===== config.mk =====
export PLATFORM = ihp-sg13g2
export DESIGN_NAME = nibble_compare_sequencer_flat
export DESIGN_NICKNAME = d
export VERILOG_FILES = /design/src/rtl/nibble_compare_sequencer_if.sv /design/src/rtl/nibble_compare_sequencer.sv /design/src/flat_wrapper.sv
export SDC_FILE = /design/constraint.sdc
export NUM_CORES = 1
export LEC_CHECK = 0
export ABC_AREA = 1
export BUFFER_PORTS_ARGS = -buffer_cell sg13g2_buf_2
export CAP_MARGIN = 20
export CORE_ASPECT_RATIO = 1.1
export CORE_MARGIN = 20
export CORE_UTILIZATION = 50
export DETAILED_ROUTE_END_ITERATION = 8
export GPL_TIMING_DRIVEN = 1
export PLACE_DENSITY = 0.73
export SETUP_SLACK_MARGIN = 0.1
export SLEW_MARGIN = 20
export SYNTH_ARGS = -nofsm -noshare
export SYNTH_HDL_FRONTEND = slang
export SYNTH_SLANG_ARGS = --single-unit

===== constraint.sdc =====
create_clock -name clk -period 2.3 [get_ports clk]
set_input_delay 0.46 -clock clk [delete_from_list [all_inputs] [get_ports clk]]
set_output_delay 0.46 -clock clk [all_outputs]
set_load 0.005 [all_outputs]

===== src/rtl/nibble_compare_sequencer_if.sv =====
// Handshake bundle for nibble_compare_sequencer. The operand side and the result side
// each use valid/ready. The master drives operands and out_ready.
interface nibble_compare_sequencer_if #(
    parameter int WIDTH = 8
);
    logic             in_valid;
    logic             in_ready;
    logic [WIDTH-1:0] a;
    logic [WIDTH-1:0] b;
    logic             out_valid;
    logic             out_ready;
    logic             eq;
    logic             gt;
    logic             lt;
    logic [3:0]       cycles;

    modport master (
        output in_valid, a, b, out_ready,
        input  in_ready, out_valid, eq, gt, lt, cycles
    );

    modport slave (
        input  in_valid, a, b, out_ready,
        output in_ready, out_valid, eq, gt, lt, cycles
    );
endinterface


===== src/rtl/nibble_compare_sequencer.sv =====
// Multi-cycle unsigned magnitude comparator. One shared 4-bit slice walks the operands
// from the most significant nibble down and stops at the first nibble that differs.
module nibble_compare_sequencer #(
    parameter int WIDTH = 8
) (
    input  logic                          clk,
    input  logic                          rst_n,
    nibble_compare_sequencer_if.slave     bus
);
    localparam int NIBBLES = WIDTH / 4;
    localparam int IDX_W   = 4;

    generate
        if ((WIDTH % 4) != 0 || WIDTH < 4 || WIDTH > 60) begin : g_bad_width
            $error("nibble_compare_sequencer: WIDTH must be a multiple of 4 in 4..60");
        end
    endgenerate

    typedef enum logic [1:0] {
        IDLE    = 2'd0,
        COMPARE = 2'd1,
        DONE    = 2'd2
    } state_t;

    state_t            state;
    state_t            state_next;

    logic [WIDTH-1:0]  a_q;
    logic [WIDTH-1:0]  b_q;
    logic [IDX_W-1:0]  idx;
    logic              eq_q;
    logic              gt_q;
    logic              lt_q;
    logic [3:0]        cycles_q;

    logic              in_ready;
    logic              out_valid;
    logic              accept;
    logic              consume;

    logic [WIDTH-1:0]  a_shift;
    logic [WIDTH-1:0]  b_shift;
    logic [3:0]        a_nib;
    logic [3:0]        b_nib;
    logic              nib_gt;
    logic              nib_lt;
    logic              last_nib;
    logic              resolved;

    // The shared 4-bit slice: pick nibble idx of each latched operand and compare.
    always_comb begin
        a_shift  = a_q >> {idx, 2'b00};
        b_shift  = b_q >> {idx, 2'b00};
        a_nib    = a_shift[3:0];
        b_nib    = b_shift[3:0];
        nib_gt   = (a_nib > b_nib);
        nib_lt   = (a_nib < b_nib);
        last_nib = (idx == '0);
        resolved = nib_gt || nib_lt || last_nib;
    end

    assign accept  = in_ready && bus.in_valid;
    assign consume = out_valid && bus.out_ready;

    // NOTE: sequential state uses non-blocking (<=) so every register samples pre-edge values.
    always_ff @(posedge clk or negedge rst_n) begin
        if (!rst_n) begin
            state <= IDLE;
        end else begin
            state <= state_next;
        end
    end

    // NOTE: every output of a combinational block gets a default first, so no latch is inferred.
    always_comb begin
        state_next = state;
        unique case (state)
            IDLE: begin
                if (accept) begin
                    state_next = COMPARE;
                end
            end
            COMPARE: begin
                if (resolved) begin
                    state_next = DONE;
                end
            end
            DONE: begin
                if (bus.out_ready) begin
                    state_next = IDLE;
                end
            end
            default: state_next = IDLE;
        endcase
    end

    // Handshake outputs. in_ready is also gated by rst_n so it reads 0 while reset is held.
    always_comb begin
        in_ready  = 1'b0;
        out_valid = 1'b0;
        unique case (state)
            IDLE:    in_ready  = rst_n;
            COMPARE: in_ready  = 1'b0;
            DONE:    out_valid = 1'b1;
            default: begin
                in_ready  = 1'b0;
                out_valid = 1'b0;
            end
        endcase
    end

    // NOTE: the operand registers are reset as well, so a discarded compare leaves nothing behind.
    always_ff @(posedge clk or negedge rst_n) begin
        if (!rst_n) begin
            a_q      <= '0;
            b_q      <= '0;
            idx      <= '0;
            eq_q     <= 1'b0;
            gt_q     <= 1'b0;
            lt_q     <= 1'b0;
            cycles_q <= '0;
        end else begin
            unique case (state)
                IDLE: begin
                    if (accept) begin
                        a_q      <= bus.a;
                        b_q      <= bus.b;
                        idx      <= IDX_W'(NIBBLES - 1);
                        eq_q     <= 1'b0;
                        gt_q     <= 1'b0;
                        lt_q     <= 1'b0;
                        cycles_q <= '0;
                    end
                end
                COMPARE: begin
                    cycles_q <= cycles_q + 4'd1;
                    if (nib_gt) begin
                        gt_q <= 1'b1;
                    end else if (nib_lt) begin
                        lt_q <= 1'b1;
                    end else if (last_nib) begin
                        eq_q <= 1'b1;
                    end else begin
                        idx <= idx - IDX_W'(1);
                    end
                end
                DONE: begin
                    // Flags drop with out_valid so they only read as set while a result is offered.
                    if (consume) begin
                        eq_q     <= 1'b0;
                        gt_q     <= 1'b0;
                        lt_q     <= 1'b0;
                        cycles_q <= '0;
                    end
                end
                default: ;
            endcase
        end
    end

    assign bus.in_ready  = in_ready;
    assign bus.out_valid = out_valid;
    assign bus.eq        = eq_q;
    assign bus.gt        = gt_q;
    assign bus.lt        = lt_q;
    assign bus.cycles    = cycles_q;

    // Result invariants: one-hot while offered, silent otherwise, stable under backpressure.
    property p_onehot_when_valid;
        @(posedge clk) disable iff (!rst_n)
            out_valid |-> $onehot({eq_q, gt_q, lt_q});
    endproperty
    a_onehot_when_valid: assert property (p_onehot_when_valid);

    property p_quiet_when_idle;
        @(posedge clk) disable iff (!rst_n)
            !out_valid |-> !(eq_q || gt_q || lt_q);
    endproperty
    a_quiet_when_idle: assert property (p_quiet_when_idle);

    property p_hold_under_backpressure;
        @(posedge clk) disable iff (!rst_n)
            (out_valid && !bus.out_ready) |=>
                (out_valid && $stable({eq_q, gt_q, lt_q, cycles_q}));
    endproperty
    a_hold_under_backpressure: assert property (p_hold_under_backpressure);

    property p_cycles_in_range;
        @(posedge clk) disable iff (!rst_n)
            out_valid |-> (cycles_q >= 4'd1 && 32'(cycles_q) <= NIBBLES);
    endproperty
    a_cycles_in_range: assert property (p_cycles_in_range);

endmodule


===== src/flat_wrapper.sv =====
// flat-port wrapper written by rule: the top's interface ports become plain ports
module nibble_compare_sequencer_flat 
#(
    parameter int WIDTH = 8
)
  (clk, rst_n, bus_in_valid, bus_a, bus_b, bus_out_ready, bus_in_ready, bus_out_valid, bus_eq, bus_gt, bus_lt, bus_cycles);
  nibble_compare_sequencer_if #(.WIDTH(WIDTH)) bus_i ();
  input  logic clk;
  input  logic rst_n;
  input wire logic [$bits(bus_i.in_valid)-1:0] bus_in_valid;
  input wire logic [$bits(bus_i.a)-1:0] bus_a;
  input wire logic [$bits(bus_i.b)-1:0] bus_b;
  input wire logic [$bits(bus_i.out_ready)-1:0] bus_out_ready;
  output wire logic [$bits(bus_i.in_ready)-1:0] bus_in_ready;
  output wire logic [$bits(bus_i.out_valid)-1:0] bus_out_valid;
  output wire logic [$bits(bus_i.eq)-1:0] bus_eq;
  output wire logic [$bits(bus_i.gt)-1:0] bus_gt;
  output wire logic [$bits(bus_i.lt)-1:0] bus_lt;
  output wire logic [$bits(bus_i.cycles)-1:0] bus_cycles;
  assign bus_i.in_valid = bus_in_valid;
  assign bus_i.a = bus_a;
  assign bus_i.b = bus_b;
  assign bus_i.out_ready = bus_out_ready;
  assign bus_in_ready = bus_i.in_ready;
  assign bus_out_valid = bus_i.out_valid;
  assign bus_eq = bus_i.eq;
  assign bus_gt = bus_i.gt;
  assign bus_lt = bus_i.lt;
  assign bus_cycles = bus_i.cycles;
  nibble_compare_sequencer #(.WIDTH(WIDTH)) u_core (.clk(clk), .rst_n(rst_n), .bus(bus_i));
endmodule

==> results.md, run 1 <==
Finish:
- The area of all sequential standard cells is 1420 µm².
- The relative area change from synthesis to final layout is 10.8%.
- The number of antenna diodes in the final layout is 0.
- Cells fill 60.1% of the core in the end.
- The number of filler instances in the final layout is 324.
- The total area of multi-input combinational cells is 1320 µm².
- The number of nets in the layout is 273.
- The share of final-layout standard cells stronger than drive strength 1 is 21.7%.

Clock network:
- The number of buffers added to fix hold violations after cts is 0.
- The total number of clock tree sinks is 29.
- TritonCTS built the clock tree.
- Gates resized during post-CTS repair numbered 0.
- The number of buffers inserted by post-CTS setup repair is 0.
- In this run, CTS created clock tree buffers numbering 9.
- The H-tree was split into 3 levels.
- The longest clock path from root to sink contains 2 buffers.
- The tree is rooted in a sg13g2_buf_4.
- The clock transition at the registers of the reported paths is 40 ps.
- The later-pin clock latency in the skew report is 220 ps.

Yosys:
- The instance count of the mapped netlist is 210.
- The compound-cell area share of the yosys netlist is 8.26%.
- The commonest cells after synthesis are 61 x sg13g2_nand2_1, 29 x sg13g2_dfrbpq_1, 25 x sg13g2_nor2_1, 23 x sg13g2_a21oi_1, 21 x sg13g2_inv_1.
- The total of warnings raised by yosys is 1.
- The most frequent cell after synthesis is sg13g2_nand2_1.
- The fraction of synthesized cell area in xor and xnor cells is 0.479%.
- The mux cell area share after synthesis is 3.59%.
- The most used flip-flop cell after synthesis is sg13g2_dfrbpq_1.
- The number of nets in the synthesized netlist is 230.
- By area, the combinational part of the netlist is dominated by simple AND/OR/NAND/NOR gates.
- The mean cell area of the mapped netlist is 14.4 µm².
- The top-area cell type share of the netlist area is 46.9%.
- After Yosys synthesis, and, or, nand and nor cells account for 31.2% of the synthesized area.
- The post-synthesis cell type count is 26.
- The number of synthesized register bits is 29.
- The biggest area consumer among synthesized cells is sg13g2_dfrbpq_1.
- After synthesis, the cell types taking the most area are sg13g2_dfrbpq_1 47%, sg13g2_nand2_1 15%, sg13g2_a21oi_1 6.9%, sg13g2_nor2_1 6.0%, sg13g2_inv_1 3.8%.
- After synthesis the cells add up to 3030 µm².
- The register area share after synthesis is 46.9%.

Place:
- The last weighted congestion value of the routability-driven placer is 0.487.
- Buffers placed on the I/O ports in this run total 28.
- The half-perimeter wire length of the detailed placement result is 3.81 mm.

Floorplan:
- The number of cell rows is 20.
- The total die area is 13900 µm².
- After floorplanning, the core was sized to cover 5590 µm².
- The initial cell density of the core is 54.3%.
- The tap cell count is 0.
- The chip height is 122 µm.
- In this run the horizontal extent of the chip is 114 µm.
- The total I/O pin count is 29.

GRT:
- The total global routing overflow is 0.
- The Metal2 usage is 12.5%.
- The Metal4 track demand over resource is 0%.
- In this run the most used layer during global routing was Metal2.
- The first global-routing pass estimated 7.45 mm of wire.
- For this run, the total global-route usage over all layers was measured as 5.09%.
- The number of antenna violations at the first check in global routing is 0.
- The number of global-route vias before repair is 1293.
- In the global route stage, Metal3 resource usage came out at 8.36%.
- The pin count of the biggest net entering global routing is 9.

STA:
- Setup repair after global routing left no endpoint under its margin.
- The highest achievable clock rate is 0.700 GHz.
- The hold violation total from the final report is 0.
- The actual transition at the worst max-transition pin is 246 ps.
- The smallest clock period supported by the final layout is computed as 1430 ps.
- The max-fanout violation count is 0.
- The final critical-path share of the clock period is 62.1%.
- The clock arrives with 5.54 ps of skew.
- The final number of setup-violating endpoints is 0.
- In the final timing run, aggregate negative setup slack is 0 ps.
- The headroom to the max-slew limit is 90.2%.
- The final max-slew violation count came to 0.

Drt:
- Dividing the detail-routed via count by the number of cells gives 5.28.
- For this run, design rule violations remaining after detail routing come to 0.
- Summing over every cut layer, the via total after detailed routing is 1341.
- In the detailed route, the total length drawn on Metal3 is 2.12 mm.
- Once detail routing completed, the nets flagged for antenna violations numbered 0.
- The first detailed-routing pass took 4 iterations.
- The detailed router put a total of 2.44 mm of wire on Metal2.
- The final layout contains routed wiring with a total length of 4.67 mm.
- In this run, the number of DRC markers left after iteration 0 of detailed routing was 71.
- After detailed routing, the Metal4 layer carries 111 µm of wire.
- The final routed wire length divided by cell count is 18.4 µm.

Hold path:
- The path class of the lowest-slack min-delay path is flop to flop.

Pwr:
- Power spread over the standard cell area amounts to 666 nW/µm².
- Overall power consumption after layout is estimated at 0.00224 W.
- The worst-case IR drop observed on VDD is 0.00955 V.
- For this design the static power due to leakage is 152 nW.

Critical path:
- The critical path goes through buf_1, buf_1, nand2_1, nand2_1, nor3_1, nor2_1, nand2_2, nor2_2, nand2_2, nand2_2, nand2_1, nand2_1.
- The biggest cell delay along the critical path is 250 ps.
- Data arrives at the worst endpoint at 1530 ps.
- STA classifies the critical path endpoint as a flop.
- The critical path contains buffers and inverters numbering 2 combined.
- The largest individual stage delay along the critical path comes from the cell sg13g2_dfrbpq_1.
- In this design, the largest share of critical-path delay is due to simple AND/OR/NAND/NOR gates.
- Among the stages of the critical path, the cell type that occurs most often is sg13g2_nand2_1.
- STA classifies the critical path startpoint as a flop.
- For the worst setup path, the data required time is 2400 ps.
- The peak fanout along the critical path is 8.
- The critical path in this run is classified as flop to flop.

Job:
- The number of max-cap violations is 0.

Status:
- The run finished with clean final reports.
==> worst paths after layout <==
path / start / endpoint / slack, ps / cells past startpoint
max: u_core.idx[0]$_DFFE_PN0P_ / u_core.idx[0]$_DFFE_PN0P_ / 870 / 12
min: u_core.b_q[6]$_DFFE_PN0P_ / u_core.b_q[6]$_DFFE_PN0P_ / 290 / 2
max reg2reg: u_core.idx[0]$_DFFE_PN0P_ / u_core.idx[0]$_DFFE_PN0P_ / 870 / 12
min reg2reg: u_core.b_q[6]$_DFFE_PN0P_ / u_core.b_q[6]$_DFFE_PN0P_ / 290 / 2
max in group asynchronous: rst_n / u_core.a_q[3]$_DFFE_PN0P_ / 1300 / 3
min in group asynchronous: rst_n / u_core.a_q[0]$_DFFE_PN0P_ / 480 / 1
==> per-stage QoR <==
stage | hold slack, ps | worst slack [ps] | std cells | area (µm²)
after global placement | 281 | 841 | 242 | 3210
after detailed placement | 284 | 785 | 242 | 3210
after floorplan | 266 | 1110 | 210 | 3030
final | 291 | 871 | 254 | 3360
after global routing | 307 | 682 | 254 | 3360
after CTS | 294 | 860 | 254 | 3360
==> area by class of cell <==
type	instances	share of cell area, %
multi-input combinational	151	39.3
inverter	23	4.16
sequential	29	42.3
clock buffer	9	3.89
timing repair buffer	39	9.94
clock inverter	3	0.486
==> cell families after synthesis <==
group                  after synthesis
AO/OA/AOI/OAI                       27
XOR/XNOR                             1
buffers and inverters               30
flip-flops                          29
multiplexers                         6
AND/OR/NAND/NOR                    117
==> state kept, by name, indices dropped and copies added, names as in the netlist <==
signal / count
u_core.bus.cycles: 4
u_core.bus.gt: 1
u_core.bus.eq: 1
u_core.a_q: 8
u_core.state: 2
u_core.idx: 4
u_core.b_q: 8
u_core.bus.lt: 1
==> cell usage in the layout (no fill, tap or decap), types with 3 or more instances in the layout <==
| cell | Yosys | layout |
|---|---|---|
| sg13g2_nand2_1 | 61 | 61 |
| sg13g2_dfrbpq_1 | 29 | 29 |
| sg13g2_buf_2 | 1 | 28 |
| sg13g2_nor2_1 | 25 | 25 |
| sg13g2_inv_1 | 21 | 24 |
| sg13g2_a21oi_1 | 23 | 23 |
| sg13g2_buf_1 | 2 | 11 |
| sg13g2_nand2_2 | 10 | 10 |
| sg13g2_buf_4 | 1 | 9 |
| sg13g2_nand3_1 | 7 | 7 |
| sg13g2_mux2_1 | 6 | 6 |
| sg13g2_nor2_2 | 3 | 3 |
| sg13g2_nor3_1 | 3 | 3 |
| sg13g2_o21ai_1 | 3 | 3 |
| sg13g2_nand2b_1 | 3 | 3 |
==> routing by layer <==
layer,vias to the layer above,part of all wire (%)
Metal1,765,-
Metal2,564,52
Metal3,12,45
Metal4,0,2.4
Metal5,-,0
==> power breakdown <==
part / total [W] / internal (W) / switching (W)
clock: 0.000266 / 0.000146 / 0.000119
combinational: 0.000885 / 0.000360 / 0.000525
sequential: 0.00109 / 0.000996 / 0.0000913
==> tightest hold or removal path: cells and delay by family (launching register included) <==
family,cells,cell delay (ps)
flops,1,170
buf+inv,1,40
compound gates,1,50
No activity file was read; power rests on OpenSTA's default activity.
==> run 2: changes to the inputs <==
==> constraint.sdc (replaced) <==
create_clock -name clk -period 1.4 [get_ports clk]
set_input_delay 0.28 -clock clk [delete_from_list [all_inputs] [get_ports clk]]
set_output_delay 0.28 -clock clk [all_outputs]
set_load 0.005 [all_outputs]
==> run 2 against run 1 <==
Clock-buffer cell count stayed put; clock power is 61% higher; setup slack worse by 640 ps; critical path depth is 4 lower; sequential share of layout area is 0.58 points lower.
==> results.md, run 2 (same netlist as run 1, synthesis figures left out) <==
Status:
- The flow ran to the end, and the final reports show no timing, DRC or antenna violations.

Clock network:
- The number of buffers created by CTS is 9 (unchanged).
- The number of buffers added to fix hold violations after cts is 0 (unchanged).
- The total number of clock tree sinks came to 29 (unchanged).
- The number of levels in the clock H-tree was 3 (unchanged).
- The later-pin clock latency in the skew report was 210 ps (about the same).
- The cell chosen for the clock root is sg13g2_buf_4.
- The clock transition at the registers of the reported paths was 40 ps (about the same).
- The clock tree from TritonCTS is done.
- The maximum clock insertion buffer count is 2 (unchanged).

Drt:
- The via count of the routed design is 1354 (+0.97%).
- The residual DRC count is 0 (unchanged).
- The routed wire length is 4.86 mm (+4.1%).
- The mean number of vias per cell is 5.23 (-0.98%).
- The number of search-and-repair iterations in the first detailed-routing pass is 4 (unchanged).
- The first-iteration detailed-routing DRC count is 43 (-39%).
- The number of antenna-violating nets in the routed design is 0 (unchanged).
- The final routed wire length divided by cell count is 18.7 µm (+2.0%).

STA:
- The actual transition at the worst max-transition pin is 272 ps (+25.5 ps).
- The final number of setup-violating endpoints was 0 (unchanged).
- The clock tree skew after final layout is 3.82 ps (-1.72 ps).
- Setup repair after global routing left no endpoint under its margin.
- The headroom to the max-slew limit is 89.2% (-1.0 points).
- The final max-slew violation count is 0 (unchanged).
- The highest achievable clock rate is 0.858 GHz (+23%).
- The final critical-path share of the clock period is 83.2% (+21 points).
- The total negative setup slack is 0 ps (unchanged).
- The max-fanout violation count is 0 (unchanged).
- The final critical path time including I/O delays and setup is 1170 ps (-264 ps).
- The hold violation total from the final report is 0 (unchanged).

GRT:
- The number of global-route vias before repair is 1369 (+5.9%).
- The first-pass GRT wire length is 8.02 mm (+7.6%).
- The number of antenna violations at the first check in global routing is 0 (unchanged).
- The overall global routing resource usage came to 5.40% (+0.31 points).
- The pin count of the biggest net entering global routing is 9 (unchanged).
- The total global routing overflow came to 0 (unchanged).

Critical path:
- The register-to-register path setup slack is 230 ps (-640 ps).
- The critical path data arrival time is 1250 ps (-280 ps).
- The worst-case reg-to-reg path depth is 8 (-4).
- The biggest cell delay along the critical path was 200 ps (-50 ps).
- The peak fanout along the critical path is 5 (-3).
- The data required time at the worst endpoint is 1490 ps (-910 ps).
- In this run the critical register-to-register path is captured at u_core.bus.gt$_DFFE_PN0P_.
- The largest individual stage delay along the critical path comes from the cell sg13g2_dfrbpq_1.
- The startpoint of the most critical register-to-register path is u_core.state[1]$_DFFE_PN0P_.
- The endpoint kind of the worst setup timing path is a flop.
- Traced cell by cell, the critical path runs through nor2_2, nand3_1, a21oi_2, o21ai_1, inv_2, nor2b_1, nand2_1, a21oi_1.
- The kind of cell adding the most delay to the critical path is simple AND/OR/NAND/NOR gates.
- The count of buffer and inverter cells on the critical path came to 1 (-1).
- The worst setup path is launched from a flop.
- The kind of critical path is flop to flop.

Finish:
- The final antenna diode count came to 0 (unchanged).
- The area of all sequential standard cells was 1420 µm² (+0.13%).
- The total area of multi-input combinational cells is 1320 µm² (unchanged).
- The final core area utilization was 61.0% (+0.91 points).
- The number of nets in the layout is 278 (+1.8%).
- The share of final-layout standard cells stronger than drive strength 1 was 23.2% (+1.5 points).
- The relative area change from synthesis to final layout is 12.5%.
- In the final layout, the registers with the most flip-flops are u_core.a_q (8), u_core.b_q (8).
- The number of filler instances in the final layout is 313 (-3.4%).
- The post-layout instance count excluding filler cells is 259 (+2.0%).
- In the layout the commonest cells are 61 x sg13g2_nand2_1, 31 x sg13g2_buf_2, 28 x sg13g2_dfrbpq_1.
- The library cell used most frequently in the layout, excluding fill and tap cells, is sg13g2_nand2_1.

Hold path:
- For hold timing, the worst endpoint is u_core.b_q[4]$_DFFE_PN0P_.
- The source of the worst hold timing path is bus_b[4].
- The path class of the tightest hold or removal check is input port to flop.
- The depth of the worst hold-timing path came to 3 (+1).

Pwr:
- The internal power summed over all cells is 0.00250 W (+66%).
- The sequential group share of total power is 47.9% (-0.7 points).
- The switching power was 0.00124 W (+68%).
- The standby leakage power is 152 nW (-0.35%).
- The power per cell area is 1100 nW/µm² (+65%).
- The maximum vdd drop is 0.00636 V (-33%).
- The total power draw is 0.00374 W (+67%).
- The relative contribution of combinational cells to total power is 40.7% (+1.2 points).
- The net switching fraction of the power was 33.1% (+0.24 points).
- The relative contribution of the clock network to total power is 11.5% (-0.4 points).

Place:
- The half-perimeter wire length of the detailed placement result came to 3.81 mm (+0.21%).
- The count of placed standard cells including taps came to 244 (+0.83%).
- The last weighted congestion value of the routability-driven placer came to 0.488 (+0.14%).
- The number of buffers added on ports came to 28 (unchanged).

Floorplan:
- The initial cell density of the core was 54.3% (unchanged).
- The floorplan die width is 114 µm (unchanged).
- The number of cell rows is 20 (unchanged).
- The total die area is 13900 µm² (unchanged).
- The chip height was 122 µm (unchanged).
- The tap cell count is 0 (unchanged).
- The total I/O pin count is 29 (unchanged).
- The total core area is 5590 µm² (unchanged).

Job:
- The number of max-cap violations is 0 (unchanged).
-- run 2: cell types whose count changed in the layout (fill, tap and decap cells not counted) --
cell             change
sg13g2_buf_1         +1
sg13g2_buf_2         +3
sg13g2_dfrbpq_2      +1
sg13g2_dfrbpq_1      -1
sg13g2_buf_4         +1
-- run 2: power by group through the flow --
stage               clock network, W  logic (W)  registers (W)
finish                      0.000429    0.00152        0.00179
global route                0.000477    0.00174        0.00182
CTS                         0.000443    0.00149        0.00180
detailed placement                 0    0.00147        0.00181
global placement                   0    0.00145        0.00180
floorplan                          0    0.00128        0.00176
-- run 2: worst max path at each step --
stage	slack (ps)	end	cells after the start	start
2_1_floorplan	360	u_core.idx[0]$_DFFE_PN0P_	14	u_core.idx[0]$_DFFE_PN0P_
3_3_place_gp	180	u_core.idx[0]$_DFFE_PN0P_	11	u_core.idx[0]$_DFFE_PN0P_
3_5_place_dp	140	u_core.idx[0]$_DFFE_PN0P_	13	u_core.idx[0]$_DFFE_PN0P_
4_1_cts	130	u_core.idx[0]$_DFFE_PN0P_	13	u_core.idx[0]$_DFFE_PN0P_
5_1_grt	100	u_core.idx[0]$_DFFE_PN0P_	13	u_core.idx[0]$_DFFE_PN0P_
6_report	230	u_core.bus.gt$_DFFE_PN0P_	8	u_core.state[1]$_DFFE_PN0P_
-- run 2: cell type report --
cell class	instances	share of cell area, %
Clock buffer	9	3.83
Clock inverter	3	0.479
Timing Repair Buffer	44	11.2
Multi-Input combinational cell	151	38.7
Inverter	23	4.10
Sequential cell	29	41.7
-- run 2: what timing repair did --
action | in CTS | in global routing
endpoints found under the setup margin | 0 | 9
endpoints found under the hold margin | 0 | 0
gates resized for setup | 0 | 4
setup buffers | 0 | 3
-- run 2: worst register-to-register path, stage by stage, from the launching register on --
cell and delay (ps):
sg13g2_dfrbpq_1 200, sg13g2_nor2_2 100, sg13g2_nand3_1 130, sg13g2_a21oi_2 110, sg13g2_o21ai_1 160, sg13g2_inv_2 90, sg13g2_nor2b_1 120, sg13g2_nand2_1 60
sg13g2_a21oi_1 60
-- run 2: stage by stage --
stage / instance area [µm²] / hold WS (ps) / setup slack, ps
after floorplan: 3030 / 266 / 357
after global placement: 3230 / 283 / 182
after detailed placement: 3230 / 285 / 143
after CTS: 3380 / 227 / 127
after global routing: 3410 / 225 / 96.0
final: 3410 / 243 / 235
-- run 2: routing by layer --
layer	routed length (µm)	global-route usage (%)	vias to the layer above
Metal5	0	0	-
Metal4	100	0	0
Metal3	2170	9.00	10
Metal2	2580	13.1	565
Metal1	-	-	779
